==> src/rtl/skid_buffer_if.sv <==
// Valid/ready handshake bundle for skid_buffer: producer side (in_*),
// consumer side (out_*) and the occupancy count.
interface skid_buffer_if #(
    parameter int WIDTH = 32
);
    logic             in_valid;
    logic             in_ready;
    logic [WIDTH-1:0] in_data;
    logic             out_valid;
    logic             out_ready;
    logic [WIDTH-1:0] out_data;
    logic [1:0]       count;

    // Environment view: drives the producer offer and consumer ready.
    modport master (
        output in_valid,
        output in_data,
        output out_ready,
        input  in_ready,
        input  out_valid,
        input  out_data,
        input  count
    );

    // Buffer view: terminates the input handshake and re-drives the output.
    modport slave (
        input  in_valid,
        input  in_data,
        input  out_ready,
        output in_ready,
        output out_valid,
        output out_data,
        output count
    );
endinterface

==> src/rtl/skid_buffer.sv <==
// Two-entry elastic pipeline register. The main register feeds out_data and
// the skid register absorbs the one extra beat that arrives when the consumer
// stalls. in_ready/out_valid/count decode registered state only, so there is
// no combinational path between the producer and consumer sides.
module skid_buffer #(
    parameter int               WIDTH       = 32,
    parameter logic [WIDTH-1:0] RESET_VALUE = '0
) (
    input  logic         clk,
    input  logic         reset_n,
    input  logic         flush,
    skid_buffer_if.slave bus
);

    typedef enum logic [1:0] {
        ST_EMPTY = 2'b00,
        ST_BUSY  = 2'b01,
        ST_FULL  = 2'b10
    } state_t;

    state_t           r_state;
    state_t           w_state_next;
    logic [WIDTH-1:0] r_main;
    logic [WIDTH-1:0] r_skid;

    logic w_in_ready;
    logic w_out_valid;
    logic [1:0] w_count;
    logic w_in_fire;
    logic w_out_fire;
    logic w_load_main_in;
    logic w_load_main_skid;
    logic w_load_skid;

    // Decode handshake outputs from the registered state; the unused
    // encoding neither accepts nor presents a beat until it recovers.
    always_comb begin
        w_in_ready  = 1'b0;
        w_out_valid = 1'b0;
        w_count     = 2'd0;
        case (r_state)
            ST_EMPTY: begin
                w_in_ready  = 1'b1;
                w_out_valid = 1'b0;
                w_count     = 2'd0;
            end
            ST_BUSY: begin
                w_in_ready  = 1'b1;
                w_out_valid = 1'b1;
                w_count     = 2'd1;
            end
            ST_FULL: begin
                w_in_ready  = 1'b0;
                w_out_valid = 1'b1;
                w_count     = 2'd2;
            end
            default: begin
                w_in_ready  = 1'b0;
                w_out_valid = 1'b0;
                w_count     = 2'd0;
            end
        endcase
    end

    assign w_in_fire  = bus.in_valid & w_in_ready;
    assign w_out_fire = w_out_valid & bus.out_ready;

    // Next state and data-register load strobes; flush discards both fires.
    always_comb begin
        w_state_next     = r_state;
        w_load_main_in   = 1'b0;
        w_load_main_skid = 1'b0;
        w_load_skid      = 1'b0;
        if (flush) begin
            w_state_next = ST_EMPTY;
        end else begin
            case (r_state)
                ST_EMPTY: begin
                    if (w_in_fire) begin
                        w_load_main_in = 1'b1;
                        w_state_next   = ST_BUSY;
                    end
                end
                ST_BUSY: begin
                    if (w_in_fire && w_out_fire) begin
                        w_load_main_in = 1'b1;
                    end else if (w_in_fire) begin
                        w_load_skid  = 1'b1;
                        w_state_next = ST_FULL;
                    end else if (w_out_fire) begin
                        w_state_next = ST_EMPTY;
                    end
                end
                ST_FULL: begin
                    if (w_out_fire) begin
                        w_load_main_skid = 1'b1;
                        w_state_next     = ST_BUSY;
                    end
                end
                default: begin
                    w_state_next = ST_EMPTY;
                end
            endcase
        end
    end

    // State register with asynchronous reset to EMPTY.
    always_ff @(posedge clk or negedge reset_n) begin
        if (!reset_n) begin
            r_state <= ST_EMPTY;
        end else begin
            r_state <= w_state_next;
        end
    end

    // Data registers load only on accepted beats, skid promotion, or flush.
    always_ff @(posedge clk or negedge reset_n) begin
        if (!reset_n) begin
            r_main <= RESET_VALUE;
            r_skid <= RESET_VALUE;
        end else if (flush) begin
            r_main <= RESET_VALUE;
            r_skid <= RESET_VALUE;
        end else begin
            if (w_load_main_in) begin
                r_main <= bus.in_data;
            end else if (w_load_main_skid) begin
                r_main <= r_skid;
            end
            if (w_load_skid) begin
                r_skid <= bus.in_data;
            end
        end
    end

    assign bus.in_ready  = w_in_ready;
    assign bus.out_valid = w_out_valid;
    assign bus.count     = w_count;
    assign bus.out_data  = r_main;

endmodule
==> src/flat_wrapper.sv <==
// flat-port wrapper written by rule: the top's interface ports become plain ports
module skid_buffer_flat 
#(
    parameter int               WIDTH       = 32,
    parameter logic [WIDTH-1:0] RESET_VALUE = '0
)
  (clk, reset_n, flush, bus_in_valid, bus_in_data, bus_out_ready, bus_in_ready, bus_out_valid, bus_out_data, bus_count);
  skid_buffer_if #(.WIDTH(WIDTH)) bus_i ();
  input  logic clk;
  input  logic reset_n;
  input  logic flush;
  input wire logic [$bits(bus_i.in_valid)-1:0] bus_in_valid;
  input wire logic [$bits(bus_i.in_data)-1:0] bus_in_data;
  input wire logic [$bits(bus_i.out_ready)-1:0] bus_out_ready;
  output wire logic [$bits(bus_i.in_ready)-1:0] bus_in_ready;
  output wire logic [$bits(bus_i.out_valid)-1:0] bus_out_valid;
  output wire logic [$bits(bus_i.out_data)-1:0] bus_out_data;
  output wire logic [$bits(bus_i.count)-1:0] bus_count;
  assign bus_i.in_valid = bus_in_valid;
  assign bus_i.in_data = bus_in_data;
  assign bus_i.out_ready = bus_out_ready;
  assign bus_in_ready = bus_i.in_ready;
  assign bus_out_valid = bus_i.out_valid;
  assign bus_out_data = bus_i.out_data;
  assign bus_count = bus_i.count;
  skid_buffer #(.WIDTH(WIDTH), .RESET_VALUE(RESET_VALUE)) u_core (.clk(clk), .reset_n(reset_n), .flush(flush), .bus(bus_i));
endmodule
==> config.mk <==
export PLATFORM = ihp-sg13g2
export DESIGN_NAME = skid_buffer_flat
export DESIGN_NICKNAME = d
export VERILOG_FILES = /design/src/rtl/skid_buffer_if.sv /design/src/rtl/skid_buffer.sv /design/src/flat_wrapper.sv
export SDC_FILE = /design/constraint.sdc
export NUM_CORES = 1
export LEC_CHECK = 0
export ABC_AREA = 1
export BUFFER_PORTS_ARGS = -buffer_cell sg13g2_buf_2
export CORE_AREA = 24 24 140 143
export CTS_BUF_LIST = sg13g2_buf_16
export CTS_CLUSTER_SIZE = 5
export DETAILED_ROUTE_END_ITERATION = 10
export DIE_AREA = 0 0 164 167
export PLACE_DENSITY = 0.75
export SLEW_MARGIN = 0
export SYNTH_ARGS = -nofsm -noshare
export SYNTH_HDL_FRONTEND = slang
export SYNTH_SLANG_ARGS = --single-unit
==> constraint.sdc <==
create_clock -name clk -period 1.5 [get_ports clk]
set_input_delay 0.15 -clock clk [delete_from_list [all_inputs] [get_ports clk]]
set_output_delay 0.15 -clock clk [all_outputs]
set_load 0.05 [all_outputs]
# Word level (Yosys, flattened, before mapping)
# Index checks and enable logic that the tools add are counted.
[totals]
reg_bits = 66
elab_cells = 43
out_inout_bits = 36
inputBits = 37
[op_classes]
mux = 25
bitwise = 2
eq_ne = 6
n_reduce_logical = 7
[op_table]
columns = ["op", "n"]
rows = [
  ["$mux 32", 5],
  ["$mux 2", 6],
  ["$mux 1", 11],
  ["$ne 3x2->1 const B", 2],
  ["$pmux 2 s3", 1],
  ["$ne 4x2->1 const B", 1],
  ["$pmux 2 s2", 1],
  ["$reduce_and 4->1", 1],
  ["$reduce_or 2->1", 2],
  ["$ne 3x3->1 const B", 1],
  ["$reduce_bool 3->1", 1],
  ["$and 1x1->1", 2],
  ["$eq 2x1->1 const B", 1],
  ["$eq 2x2->1 const B", 1],
  ["$logic_not 2->1", 1],
  ["$pmux 1 s2", 1],
  ["$reduce_bool 2->1", 1],
  ["$logic_and 1x1->1", 1],
]

# Logic depth before layout (Yosys ltp)
# Gate-level depths: netlist of the first run.
[depth]
ltp_word = 10
ltp_mapped = 8
ltp_nobuf = 7

# Worst setup path after synthesis of the first run
# Ideal clock, no wire load.
[synth_path]
path_type = "flip-flop to output port"
start = "register u_core.r_state[1]"
end = "output bus_out_valid"
arrival_ns = 0.988
slack_ns = 0.362
stages_incl_launch_ff = 4
path_buffers = 0
required_ns = 1.350
cell_sequence = "dfrbpq_1 -> inv_4 -> nor2_1 -> or2_1"
[synth_between]
elab_chain_cells = 3
elab_cells_between_ends = 4
[synth_lines]
columns = ["item", "line_no", "source"]
rows = [
  ["start: declaration", "skid_buffer.sv:21", "state_t r_state;"],
  ["start signal: assignment", "skid_buffer.sv:112", "r_state <= w_state_next;"],
  ["$eq 2x1->1 / $eq 2x2->1 (equally long branches)", "skid_buffer.sv:41", "case (r_state)"],
  ["$reduce_or 2->1 (no source line) (*)", "-", ""],
  ["$mux 1 (*)", "skid_buffer.sv:41", ""],
  ["end: declaration", "flat_wrapper.sv:16", "output wire logic [$bits(bus_i.out_valid)-1:0] bus_out_valid;"],
]
# Mark *: on every way between the ends. The rest lies on a longest branch, timed or not.

# Worst setup path in the final report of the first run
[layout_path]
start = "register u_core.r_state[1]"
end = "register u_core.r_main[17], in the netlist u_core.bus.out_data[17]"
[layout_between]
elab_chain_cells = 10
elab_cells_between_ends = 20
[layout_lines]
columns = ["item", "line_no", "source"]
rows = [
  ["$eq 2x1->1, or another cell as far along", "skid_buffer.sv:41, skid_buffer.sv:77", ""],
  ["$reduce_or 2->1 (no source line)", "-", ""],
  ["$mux 1", "skid_buffer.sv:41", ""],
  ["$and 1x1->1, on equally long branches", "skid_buffer.sv:65, skid_buffer.sv:66", ""],
  ["$logic_and 1x1->1", "skid_buffer.sv:85", "if (w_in_fire && w_out_fire) begin"],
  ["$mux 1", "skid_buffer.sv:85", ""],
  ["$pmux 1 s2", "skid_buffer.sv:77", "case (r_state)"],
  ["$mux 1", "skid_buffer.sv:74", "if (flush) begin"],
  ["$mux 32", "skid_buffer.sv:125", "if (w_load_main_in) begin"],
  ["$mux 32", "skid_buffer.sv:121", "end else if (flush) begin"],
  ["end signal: assignment", "skid_buffer.sv:126", "r_main <= bus.in_data;"],
  ["end signal: assignment", "skid_buffer.sv:128", "r_main <= r_skid;"],
  ["end: declaration", "skid_buffer.sv:23", "logic [WIDTH-1:0] r_main;"],
]
# Several ways; a longest one is shown, not always the timed one.
# A chain may end at the register's enable or synchronous reset.

==> results of run 1 <==
-- layout by cell type (no fill, tap or decap), types with 2 or more instances in the layout --
cell type	n
nand2b_1	32
dfrbpq_1	66
buf_16	17
nor2_1	3
nand4_1	2
inv_4	2
buf_1	35
inv_1	48
nand3_1	35
o21ai_1	34
nand2_1	108
buf_2	84
nand2_2	63
-- cell families (layout without fill, tap and decap cells) --
family / Yosys count / after routing / share of synthesized area
AND/OR/NAND/NOR: 246 / 246 / 0.331
flip-flops: 66 / 66 / 0.497
buffers and inverters: 63 / 189 / 0.121
AO/OA/AOI/OAI: 36 / 36 / 0.0510
-- area by class of cell --
| class | instances | share of cell area |
|---|---|---|
| flip-flops and latches | 66 | 0.412 |
| clock inverters | 14 | 0.00972 |
| multi-input cells | 282 | 0.317 |
| repair buffers | 120 | 0.133 |
| inverters | 38 | 0.0296 |
| clock buffers | 17 | 0.0984 |
-- power breakdown --
| part | internal, mW | total, mW | switching (mW) |
|---|---|---|---|
| combinational | 0.261 | 0.808 | 0.547 |
| sequential | 2.64 | 2.71 | 0.0652 |
| clock | 1.66 | 2.32 | 0.656 |
| total | 4.56 | 5.83 | 1.27 |
-- Yosys cell counts (all sizes together) --
cell type | n | area, µm²
or2 | 1 | 9.07
nor2 | 4 | 32.7
o21ai | 34 | 308
buf | 25 | 557
a21oi | 2 | 23.6
dfrbpq | 66 | 3230
nand3b | 1 | 12.7
inv | 38 | 232
nand3 | 35 | 318
nand4 | 2 | 21.8
nand2 | 171 | 1470
nand2b | 32 | 290
-- stage by stage --
step	power, mW	std cells	cell area (µm²)	hold slack (ns)
detailed placement	3.54	506	6990	0.285
floorplan	3.36	411	6510	0.247
global placement	3.52	506	6990	0.282
finish	5.83	537	7840	0.118
CTS	5.88	537	7840	0.105
global route	6.04	537	7840	0.0731
-- registers in the layout (all words and copies together), names as in the netlist --
name,flops
u_core.r_skid,32
u_core.bus.out_data,32
u_core.r_state,2
-- worst paths after layout --
path | to | from
worst min register to register | u_core.bus.out_data[20] | u_core.bus.out_data[20]
worst max register to register | u_core.bus.out_data[17] | u_core.r_state[1]
min in group clk | u_core.r_state[1] | bus_in_valid
worst max-delay path | u_core.bus.out_data[17] | u_core.r_state[1]
max in group asynchronous | u_core.r_skid[16] | reset_n
worst min-delay path | u_core.bus.out_data[24] | reset_n
-- metal layers --
| metal | wire length, µm | GRT usage | share of wire |
|---|---|---|---|
| Metal2 | 6720 | 0.159 | 0.55 |
| Metal3 | 5220 | 0.100 | 0.42 |
| Metal4 | 346 | 0 | 0.028 |
| Metal5 | 0 | 0 | 0 |
==> out/results.env, run 1 <==
RUN_STATUS='finished, violations left'
FAILED_CHECKS='fanout limit'
START_KIND='register'
CRIT_PATH_END_KIND='register'
CTS.HTREE.LEVELS=4
FINALWIRELENGTH_UM=12300
DETAIL_ROUTE.ITER0.VIOLATIONS=143
TIMING.MAX_CAP.VIOLATIONS=0
WORST-ENDPOINT-REQUIRED_NS=1.60
LAYOUT-AREA-OVERHEAD-VS-SYNTH_PCT=20.4
FILLERS=730
TIMING.FINAL.CRIT_SHARE=0.840
GRT.TOTAL_USAGE=0.0633
WORST_SLACK_NS=0.240
FLOORPLAN.DIE_AREA_MM2=0.0274
BUFFER_PORTS.INSERTED=72
NUM_VIAS=2910
FF_LATCH_AREA_MM2=0.00323
CRIT_PATH_MAX_FANOUT=8
HPWLAFTERDP_UM=9590
WL_PER_CELL_UM=22.9
SLOWEST_STAGE='nand3_1'
CRITICAL-PATH-TOP-DELAY-FAMILY='simple AND/OR/NAND/NOR gates'
CRIT_PATH_CELL_TRACE='nor2_2 -> nand3_1 -> buf_2 -> nand2_1 -> nand3_1 -> nand2_2'
FANOUT_VIOLATIONS=1
ROWS=30
SLOWEST_DELAY_NS=0.36
CLOCK_TREE_FROM_TRITONCTS='built'
IR_WORST_VDD_uV=8100
PLACE_CONGESTION=0.505
PERIOD_MINUS_SLACK_NS=1.26
WELL_TAP_COUNT=0
NET_COUNT_AFTER_SYNTHESIS=448
GLOBAL_ROUTE.OVERFLOW_TOTAL=0
HP-CLASS='input port to asynchronous set/reset pin'
INITIAL_CORE_UTIL=0.496
MULTI_INPUT_COMB_AREA_MM2=0.00249
SYN-MEAN-INSTANCE-AREA_UM2=15.8
GRT_SETUP_UNREPAIRED='false'
GLOBAL_ROUTE_WIRE_LENGTH_BEFORE_REPAIR_UM=19400
FIN_UTIL=0.598
SLEW-LIMIT-HEADROOM=0.844
NUMCLOCKSINKS=66
CTS_REPAIR_RESIZE_COUNT=0
CTS_INSERTED_BUFFERS=17
IO_PINS=73
DIE_H_UM=167
SYNTH_SEQUENTIAL_AREA_RATIO=0.497
SYNTHESIS.INSTANCES=411
YS_FF_LATCH=66
WORST-PATH-STAGES=6
DETAIL_ROUTE.VIAS_PER_CELL=5.42
POST-ROUTE-DRC-COUNT=0
WORST_EP_ARRIVAL_TIME_NS=1.36
GRT_ANTENNA_BEFORE_REPAIR=0
PRE_CTS_WS_NS=0.256
YOSYS_WARNINGS=1
R2R.WORST_PATH.CELLS=6
NNETSFINAL=562
ANTENNADIODECOUNT=0
PIN_COUNT_OF_THE_BIGGEST_NET_ENTERING_GLOBAL_ROUTING=17
CTS_HOLD_REPAIR.BUFFERS=0
CTS_SETUP_BUFFERS=0
TIGHTESTPINTRANSITION_NS=0.392
TIMING_WORST_SETUP_PATH_TYPE='register to register'
DRV_SLEW=0
CORE_AREA_MM2=0.0131
WORST_SETUP_HOLD_PATH_CLK_SLEW_NS=0.02
CTS-ROOT-BUF='buf_16'
WORST_CLOCK_SKEW_NS=0.00804
CRITPATHMOSTFREQUENTCELL='nand3_1'
CLK_PATH_BUF_DEPTH=2
SYNTHDISTINCTLIBCELLS=21
STATIC-LEAKAGE-POWER_nW=384
CRIT_BUF_INV=1
FLOORPLAN.DIE.WIDTH_UM=164
GRT_PASS1_VIAS=3103
FF2FF_SETUP_SLACK_NS=0.24
MAPPED_AREA_MM2=0.00651
FMAX_MHz=794
FINALSETUPTNS_NS=0
POWER.DENSITY_mW_PER_MM2=744
CLK_LATENCY_NS=0.22
SETUP-VIOLATIONS-FINAL=0
DR_PASS1_ITERATIONS=4
DRTANTENNAVIOLNETS=0
HOLD_VIOL_FINAL=0
DRIVE_GT1_FRAC=0.318
No activity file was read; power rests on OpenSTA's default activity.
==> run 2: changes to the inputs <==
==> constraint.sdc (replaced) <==
create_clock -name clk -period 1.2 [get_ports clk]
set_input_delay 0.12 -clock clk [delete_from_list [all_inputs] [get_ports clk]]
set_output_delay 0.12 -clock clk [all_outputs]
set_load 0.05 [all_outputs]
==> out/results.env, run 2 (same netlist as run 1, synthesis figures left out) <==
HP-CLASS='input port to register'
TIMING.FINAL.CRIT_SHARE=0.894
GRT_SETUP_UNREPAIRED='false'
DR_PASS1_ITERATIONS=4
FF2FF_SETUP_SLACK_NS=0.13
FINALSETUPTNS_NS=0
FINALWIRELENGTH_UM=12300
PLACEDINSTANCEAREA_MM2=0.00701
DIE_H_UM=167
NUM_VIAS=2894
INITIAL_CORE_UTIL=0.496
DR_WL_METAL4_UM=191
BUFFER_PORTS.INSERTED=72
GLOBAL_ROUTE.OVERFLOW_TOTAL=0
LAYOUT_COMMONEST_CELL='nand2_1'
R2R-START='u_core.r_state[1]'
DETAIL_ROUTE.VIAS_PER_CELL=5.33
DESIGN_AREA_MM2=0.00792
FAILED_CHECKS='fanout limit'
R2R.WORST_PATH.CELLS=7
GRT_PASS1_VIAS=3038
PLACE_CONGESTION=0.503
MIN_PATH_CELLS=3
POWER.TOTAL_mW=7.31
WORSTHOLDENDPOINT='u_core.r_state[1]'
FLOORPLAN.DIE_AREA_MM2=0.0274
TIMING_WORST_SETUP_PATH_TYPE='register to register'
CRIT_PATH_MAX_FANOUT=8
IR_WORST_VDD_uV=30100
WL_PER_CELL_UM=22.6
CTS_INSERTED_BUFFERS=17
FANOUT_VIOLATIONS=1
SETUP-VIOLATIONS-FINAL=0
WORST_EP_ARRIVAL_TIME_NS=1.16
CLK_LATENCY_NS=0.21
CTS.HTREE.LEVELS=4
PIN_COUNT_OF_THE_BIGGEST_NET_ENTERING_GLOBAL_ROUTING=17
SLEW-LIMIT-HEADROOM=0.909
CLK_PATH_BUF_DEPTH=2
HOLD_VIOL_FINAL=0
LAYOUT-AREA-OVERHEAD-VS-SYNTH_PCT=21.6
NNETSFINAL=568
GRT_ANTENNA_BEFORE_REPAIR=0
GRT.TOTAL_USAGE=0.0625
CORE_AREA_MM2=0.0131
MULTI_INPUT_COMB_AREA_MM2=0.00249
HOLD_START='bus_in_valid'
METAL3_LENGTH_UM=5230
PERIOD_MINUS_SLACK_NS=1.07
WELL_TAP_COUNT=0
FMAX_MHz=932
FLOORPLAN.DIE.WIDTH_UM=164
POWER.DENSITY_mW_PER_MM2=923
TIMING.MAX_CAP.VIOLATIONS=0
ROWS=30
POST-ROUTE-DRC-COUNT=0
STATIC-LEAKAGE-POWER_nW=381
WORST_SETUP_HOLD_PATH_CLK_SLEW_NS=0.02
FILLERS=723
NUMCLOCKSINKS=66
LAYOUT.CELLS.MOST_COMMON_LIST='nand2_1 (108), buf_2 (92), dfrbpq_1 (64)'
FF_LATCH_AREA_MM2=0.00324
DRTANTENNAVIOLNETS=0
GLOBAL_ROUTE_WIRE_LENGTH_BEFORE_REPAIR_UM=19400
RUN_STATUS='finished, violations left'
WORST_CLOCK_SKEW_NS=0.0106
HPWLAFTERDP_UM=9550
CLOCK_TREE_FROM_TRITONCTS='built'
TIGHTESTPINTRANSITION_NS=0.229
DRV_SLEW=0
START_KIND='register'
IO_PINS=73
DRIVE_GT1_FRAC=0.341
CRIT_PATH_END_KIND='register'
CTS-ROOT-BUF='buf_16'
METAL2WIRELENGTH_UM=6830
DETAIL_ROUTE.ITER0.VIOLATIONS=194
ANTENNADIODECOUNT=0
CRIT-REG2REG-CAPTURE='u_core.bus.out_data[0]'
WORST-ENDPOINT-REQUIRED_NS=1.29
[run 2: worst max path at each step]
| stage | from | endpoint | slack [ns] | depth (start not counted) |
|---|---|---|---|---|
| 4_1_cts | u_core.r_state[1] | u_core.r_skid[7] | 0.04 | 7 |
| 6_report | u_core.r_state[1] | u_core.bus.out_data[0] | 0.13 | 7 |
| 5_1_grt | u_core.r_state[1] | u_core.bus.out_data[0] | 0.03 | 7 |
| 3_5_place_dp | u_core.r_state[1] | u_core.r_skid[3] | 0.06 | 7 |
| 3_3_place_gp | u_core.r_state[1] | u_core.bus.out_data[21] | 0.11 | 7 |
| 2_1_floorplan | u_core.r_state[1] | bus_out_valid | 0.09 | 3 |
[run 2: layout make-up]
type	instances	area share
Sequential cell	66	0.409
Multi-Input combinational cell	282	0.314
Timing Repair Buffer	126	0.140
Clock buffer	17	0.0974
Inverter	38	0.0293
Clock inverter	14	0.00963
[run 2: per-stage QoR]
stage	util	cells	worst slack, ns	hold slack (ns)
6_report	0.603	543	0.127	0.122
5_1_grt	0.603	543	0.0344	0.128
4_1_cts	0.599	540	0.0352	0.117
3_5_place_dp	0.534	509	0.0582	0.285
3_3_place_gp	0.534	509	0.108	0.282
2_1_floorplan	-	411	0.0921	0.217
[run 2: report_power, final]
| part | switching, mW | internal, mW | total, mW |
|---|---|---|---|
| clock network | 0.812 | 2.07 | 2.89 |
| registers | 0.0845 | 3.31 | 3.39 |
| logic | 0.690 | 0.338 | 1.03 |
[run 2: per-layer routing]
| layer | share of wire | track usage | up-vias |
|---|---|---|---|
| Metal4 | 0.016 | 0 | 0 |
| Metal3 | 0.43 | 0.0985 | 41 |
| Metal1 | - | - | 1572 |
| Metal5 | 0 | 0 | - |
| Metal2 | 0.56 | 0.157 | 1281 |
[run 2: critical path, stage by stage, from the launching register on]
cell      delay, ns
dfrbpq_2       0.22
nor2_2         0.11
nand3_1        0.14
buf_2          0.13
buf_1          0.13
nand2_1        0.06
nand3_1        0.11
nand2_2        0.05
[run 2: timing repair]
action / 4_1_cts / 5_1_grt
hold buffers: 0 / 0
resized for setup: 0 / 19
endpoints found under the setup margin: 0 / 51
setup buffers: 0 / 3
==> run 3: changes to the inputs <==
--- a/config.mk
+++ b/config.mk
@@ -12,6 +12,7 @@
 export CTS_CLUSTER_SIZE = 5
 export DETAILED_ROUTE_END_ITERATION = 10
 export DIE_AREA = 0 0 164 167
+export MAX_ROUTING_LAYER = Metal4
 export PLACE_DENSITY = 0.75
 export SLEW_MARGIN = 0
 export SYNTH_ARGS = -nofsm -noshare
==> out/results.env, run 3 (same netlist as run 1, synthesis figures left out) <==
FLOORPLAN.DIE.WIDTH_UM=164
GRT_SETUP_UNREPAIRED='false'
GRT_ANTENNA_BEFORE_REPAIR=0
DR_WL_METAL4_UM=174
CRITPATHMOSTFREQUENTCELL='nand3_1'
WORSTHOLDENDPOINT='u_core.r_state[1]'
CRIT_PATH_MAX_FANOUT=8
GRT.TOTAL_USAGE=0.0866
GLOBAL_ROUTE_WIRE_LENGTH_BEFORE_REPAIR_UM=19500
PIN_COUNT_OF_THE_BIGGEST_NET_ENTERING_GLOBAL_ROUTING=17
FF2FF_SETUP_SLACK_NS=0.06
DIE_H_UM=167
WORST-ENDPOINT-REQUIRED_NS=1.29
NNETSFINAL=571
CRIT_PATH_CELL_TRACE='nor2_2 -> nand3_1 -> buf_1 -> buf_4 -> buf_2 -> nand2_1 -> nand3_1 -> nand2_2'
FINAL-INSTANCE-COUNT-EXCL-FILL=546
CTS.HTREE.LEVELS=4
POWER.SHARE.COMBINATIONAL=0.141
METAL3_LENGTH_UM=5220
PERIOD_MINUS_SLACK_NS=1.14
FINALWIRELENGTH_UM=12300
STATIC-LEAKAGE-POWER_nW=381
CELLINTERNALPOWER_mW=5.72
SLOWEST_STAGE='dfrbpq_1'
CTS_HOLD_REPAIR.BUFFERS=0
WORST_SETUP_HOLD_PATH_CLK_SLEW_NS=0.02
DR_PASS1_ITERATIONS=4
LAYOUT.CELLS.MOST_COMMON_LIST='nand2_1 (108), buf_2 (89), dfrbpq_1 (66)'
IO_PINS=73
RUN_STATUS='finished, violations left'
PLACEDINSTANCEAREA_MM2=0.00701
NUMPLACEDINSTANCES=509
HOLD_VIOL_FINAL=0
SLOWEST_DELAY_NS=0.24
IR_WORST_VDD_uV=30100
GLOBAL_ROUTE.OVERFLOW_TOTAL=0
FINALSETUPTNS_NS=0
TIMING_WORST_SETUP_PATH_TYPE='register to register'
METAL2WIRELENGTH_UM=6860
ROWS=30
CRITICAL-PATH-TOP-DELAY-FAMILY='simple AND/OR/NAND/NOR gates'
MIN_PATH_CELLS=3
LAYOUT_COMMONEST_CELL='nand2_1'
TIGHTESTPINTRANSITION_NS=0.222
FAILED_CHECKS='fanout limit'
POST-ROUTE-DRC-COUNT=0
CTS_INSERTED_BUFFERS=17
CLOCK_TREE_FROM_TRITONCTS='built'
DESIGN_AREA_MM2=0.00793
NETSWITCHINGPOWER_mW=1.58
START_KIND='register'
WHS_NS=0.120
ANTENNADIODECOUNT=0
FMAX_MHz=880
FANOUT_VIOLATIONS=1
TIMING.FINAL.CRIT_SHARE=0.947
PLACE_CONGESTION=0.621
DRV_SLEW=0
R2R.WORST_PATH.CELLS=8
CORE_AREA_MM2=0.0131
PROPORTION_OF_POWER_DRAWN_BY_FLIP_FLOPS_AND_LATCHES=0.464
CRIT_PATH_END_KIND='register'
DETAIL_ROUTE.VIAS_PER_CELL=5.35
BUFFER_PORTS.INSERTED=72
INITIAL_CORE_UTIL=0.496
SETUP-VIOLATIONS-FINAL=0
GRT_PASS1_VIAS=3064
TIMING.MAX_CAP.VIOLATIONS=0
NUMCLOCKSINKS=66
DETAIL_ROUTE.ITER0.VIOLATIONS=182
WELL_TAP_COUNT=0
POWER.DENSITY_mW_PER_MM2=921
CRIT-REG2REG-CAPTURE='u_core.bus.out_data[11]'
SLEW-LIMIT-HEADROOM=0.912
CTS-ROOT-BUF='buf_16'
FLOORPLAN.DIE_AREA_MM2=0.0274
TOP_SIGNAL_LAYER_USED='Metal4'
POWER.CLOCK.FRACTION=0.395
HOLD_START='bus_in_valid'
WORST_CLOCK_SKEW_NS=0.0144
CLK_PATH_BUF_DEPTH=2
CLK_LATENCY_NS=0.22
DRTANTENNAVIOLNETS=0
HPWLAFTERDP_UM=9550
HP-CLASS='input port to register'
FIN_UTIL=0.604
POWER.SWITCHING_FRACTION=0.217
NUM_VIAS=2919
R2R-START='u_core.r_state[1]'
CRIT_BUF_INV=3
LAYOUT-AREA-OVERHEAD-VS-SYNTH_PCT=21.8
DRIVE_GT1_FRAC=0.330
WL_PER_CELL_UM=22.4
WORST_EP_ARRIVAL_TIME_NS=1.23
## run 3: changes by cell type in the layout (fill, tap and decap cells not counted)
cell / change
buf_1: +6
buf_2: -3
dfrbpq_1: +2
dfrbpq_2: -2
## run 3: final cells by class
type / instances / area, µm²
inverters: 38 / 232
clock inverters: 14 / 76.2
fillers: 718 / 5190
clock buffers: 17 / 771
flip-flops and latches: 66 / 3230
multi-input cells: 282 / 2490
repair buffers: 129 / 1130
## run 3: worst max-delay path by stage
| stage | start | endpoint | slack [ns] | cells past startpoint |
|---|---|---|---|---|
| global route | u_core.r_state[0] | u_core.r_skid[23] | 0.002 | 6 |
| floorplan | u_core.r_state[1] | bus_out_valid | 0.09 | 3 |
| detailed placement | u_core.r_state[1] | u_core.r_skid[3] | 0.06 | 7 |
| global placement | u_core.r_state[1] | u_core.bus.out_data[21] | 0.11 | 7 |
| CTS | u_core.r_state[1] | u_core.r_skid[7] | 0.04 | 7 |
| finish | u_core.r_state[1] | u_core.bus.out_data[11] | 0.06 | 8 |
## run 3: tightest hold or removal path: stages
cell and delay (ns):
buf_2 0.07, nand4_1 0.05, nand2_1 0.05
## run 3: layer usage
layer	vias to the layer above	global-route usage
Metal1	1582	-
Metal2	1294	0.161
Metal3	43	0.0966
Metal4	0	0
Metal5	-	-
## run 3: timing repair
action / CTS / global route
setup buffers: 0 / 6
gates resized for setup: 0 / 14
endpoints found under the setup margin: 0 / 43
## run 3: power groups by stage
stage | logic, mW | clock network (mW) | registers (mW)
6_report | 1.03 | 2.88 | 3.39
5_1_grt | 1.12 | 3.02 | 3.41
4_1_cts | 1.02 | 2.93 | 3.39
3_5_place_dp | 1.02 | 0 | 3.41
3_3_place_gp | 1.00 | 0 | 3.40
2_1_floorplan | 0.559 | 0 | 3.64
## run 3: stage by stage
| step | power, mW | setup WS [ns] |
|---|---|---|
| 2_1_floorplan | 4.19 | 0.0921 |
| 6_report | 7.30 | 0.0637 |
| 3_5_place_dp | 4.43 | 0.0582 |
| 4_1_cts | 7.34 | 0.0352 |
| 3_3_place_gp | 4.40 | 0.108 |
| 5_1_grt | 7.56 | 0.00161 |
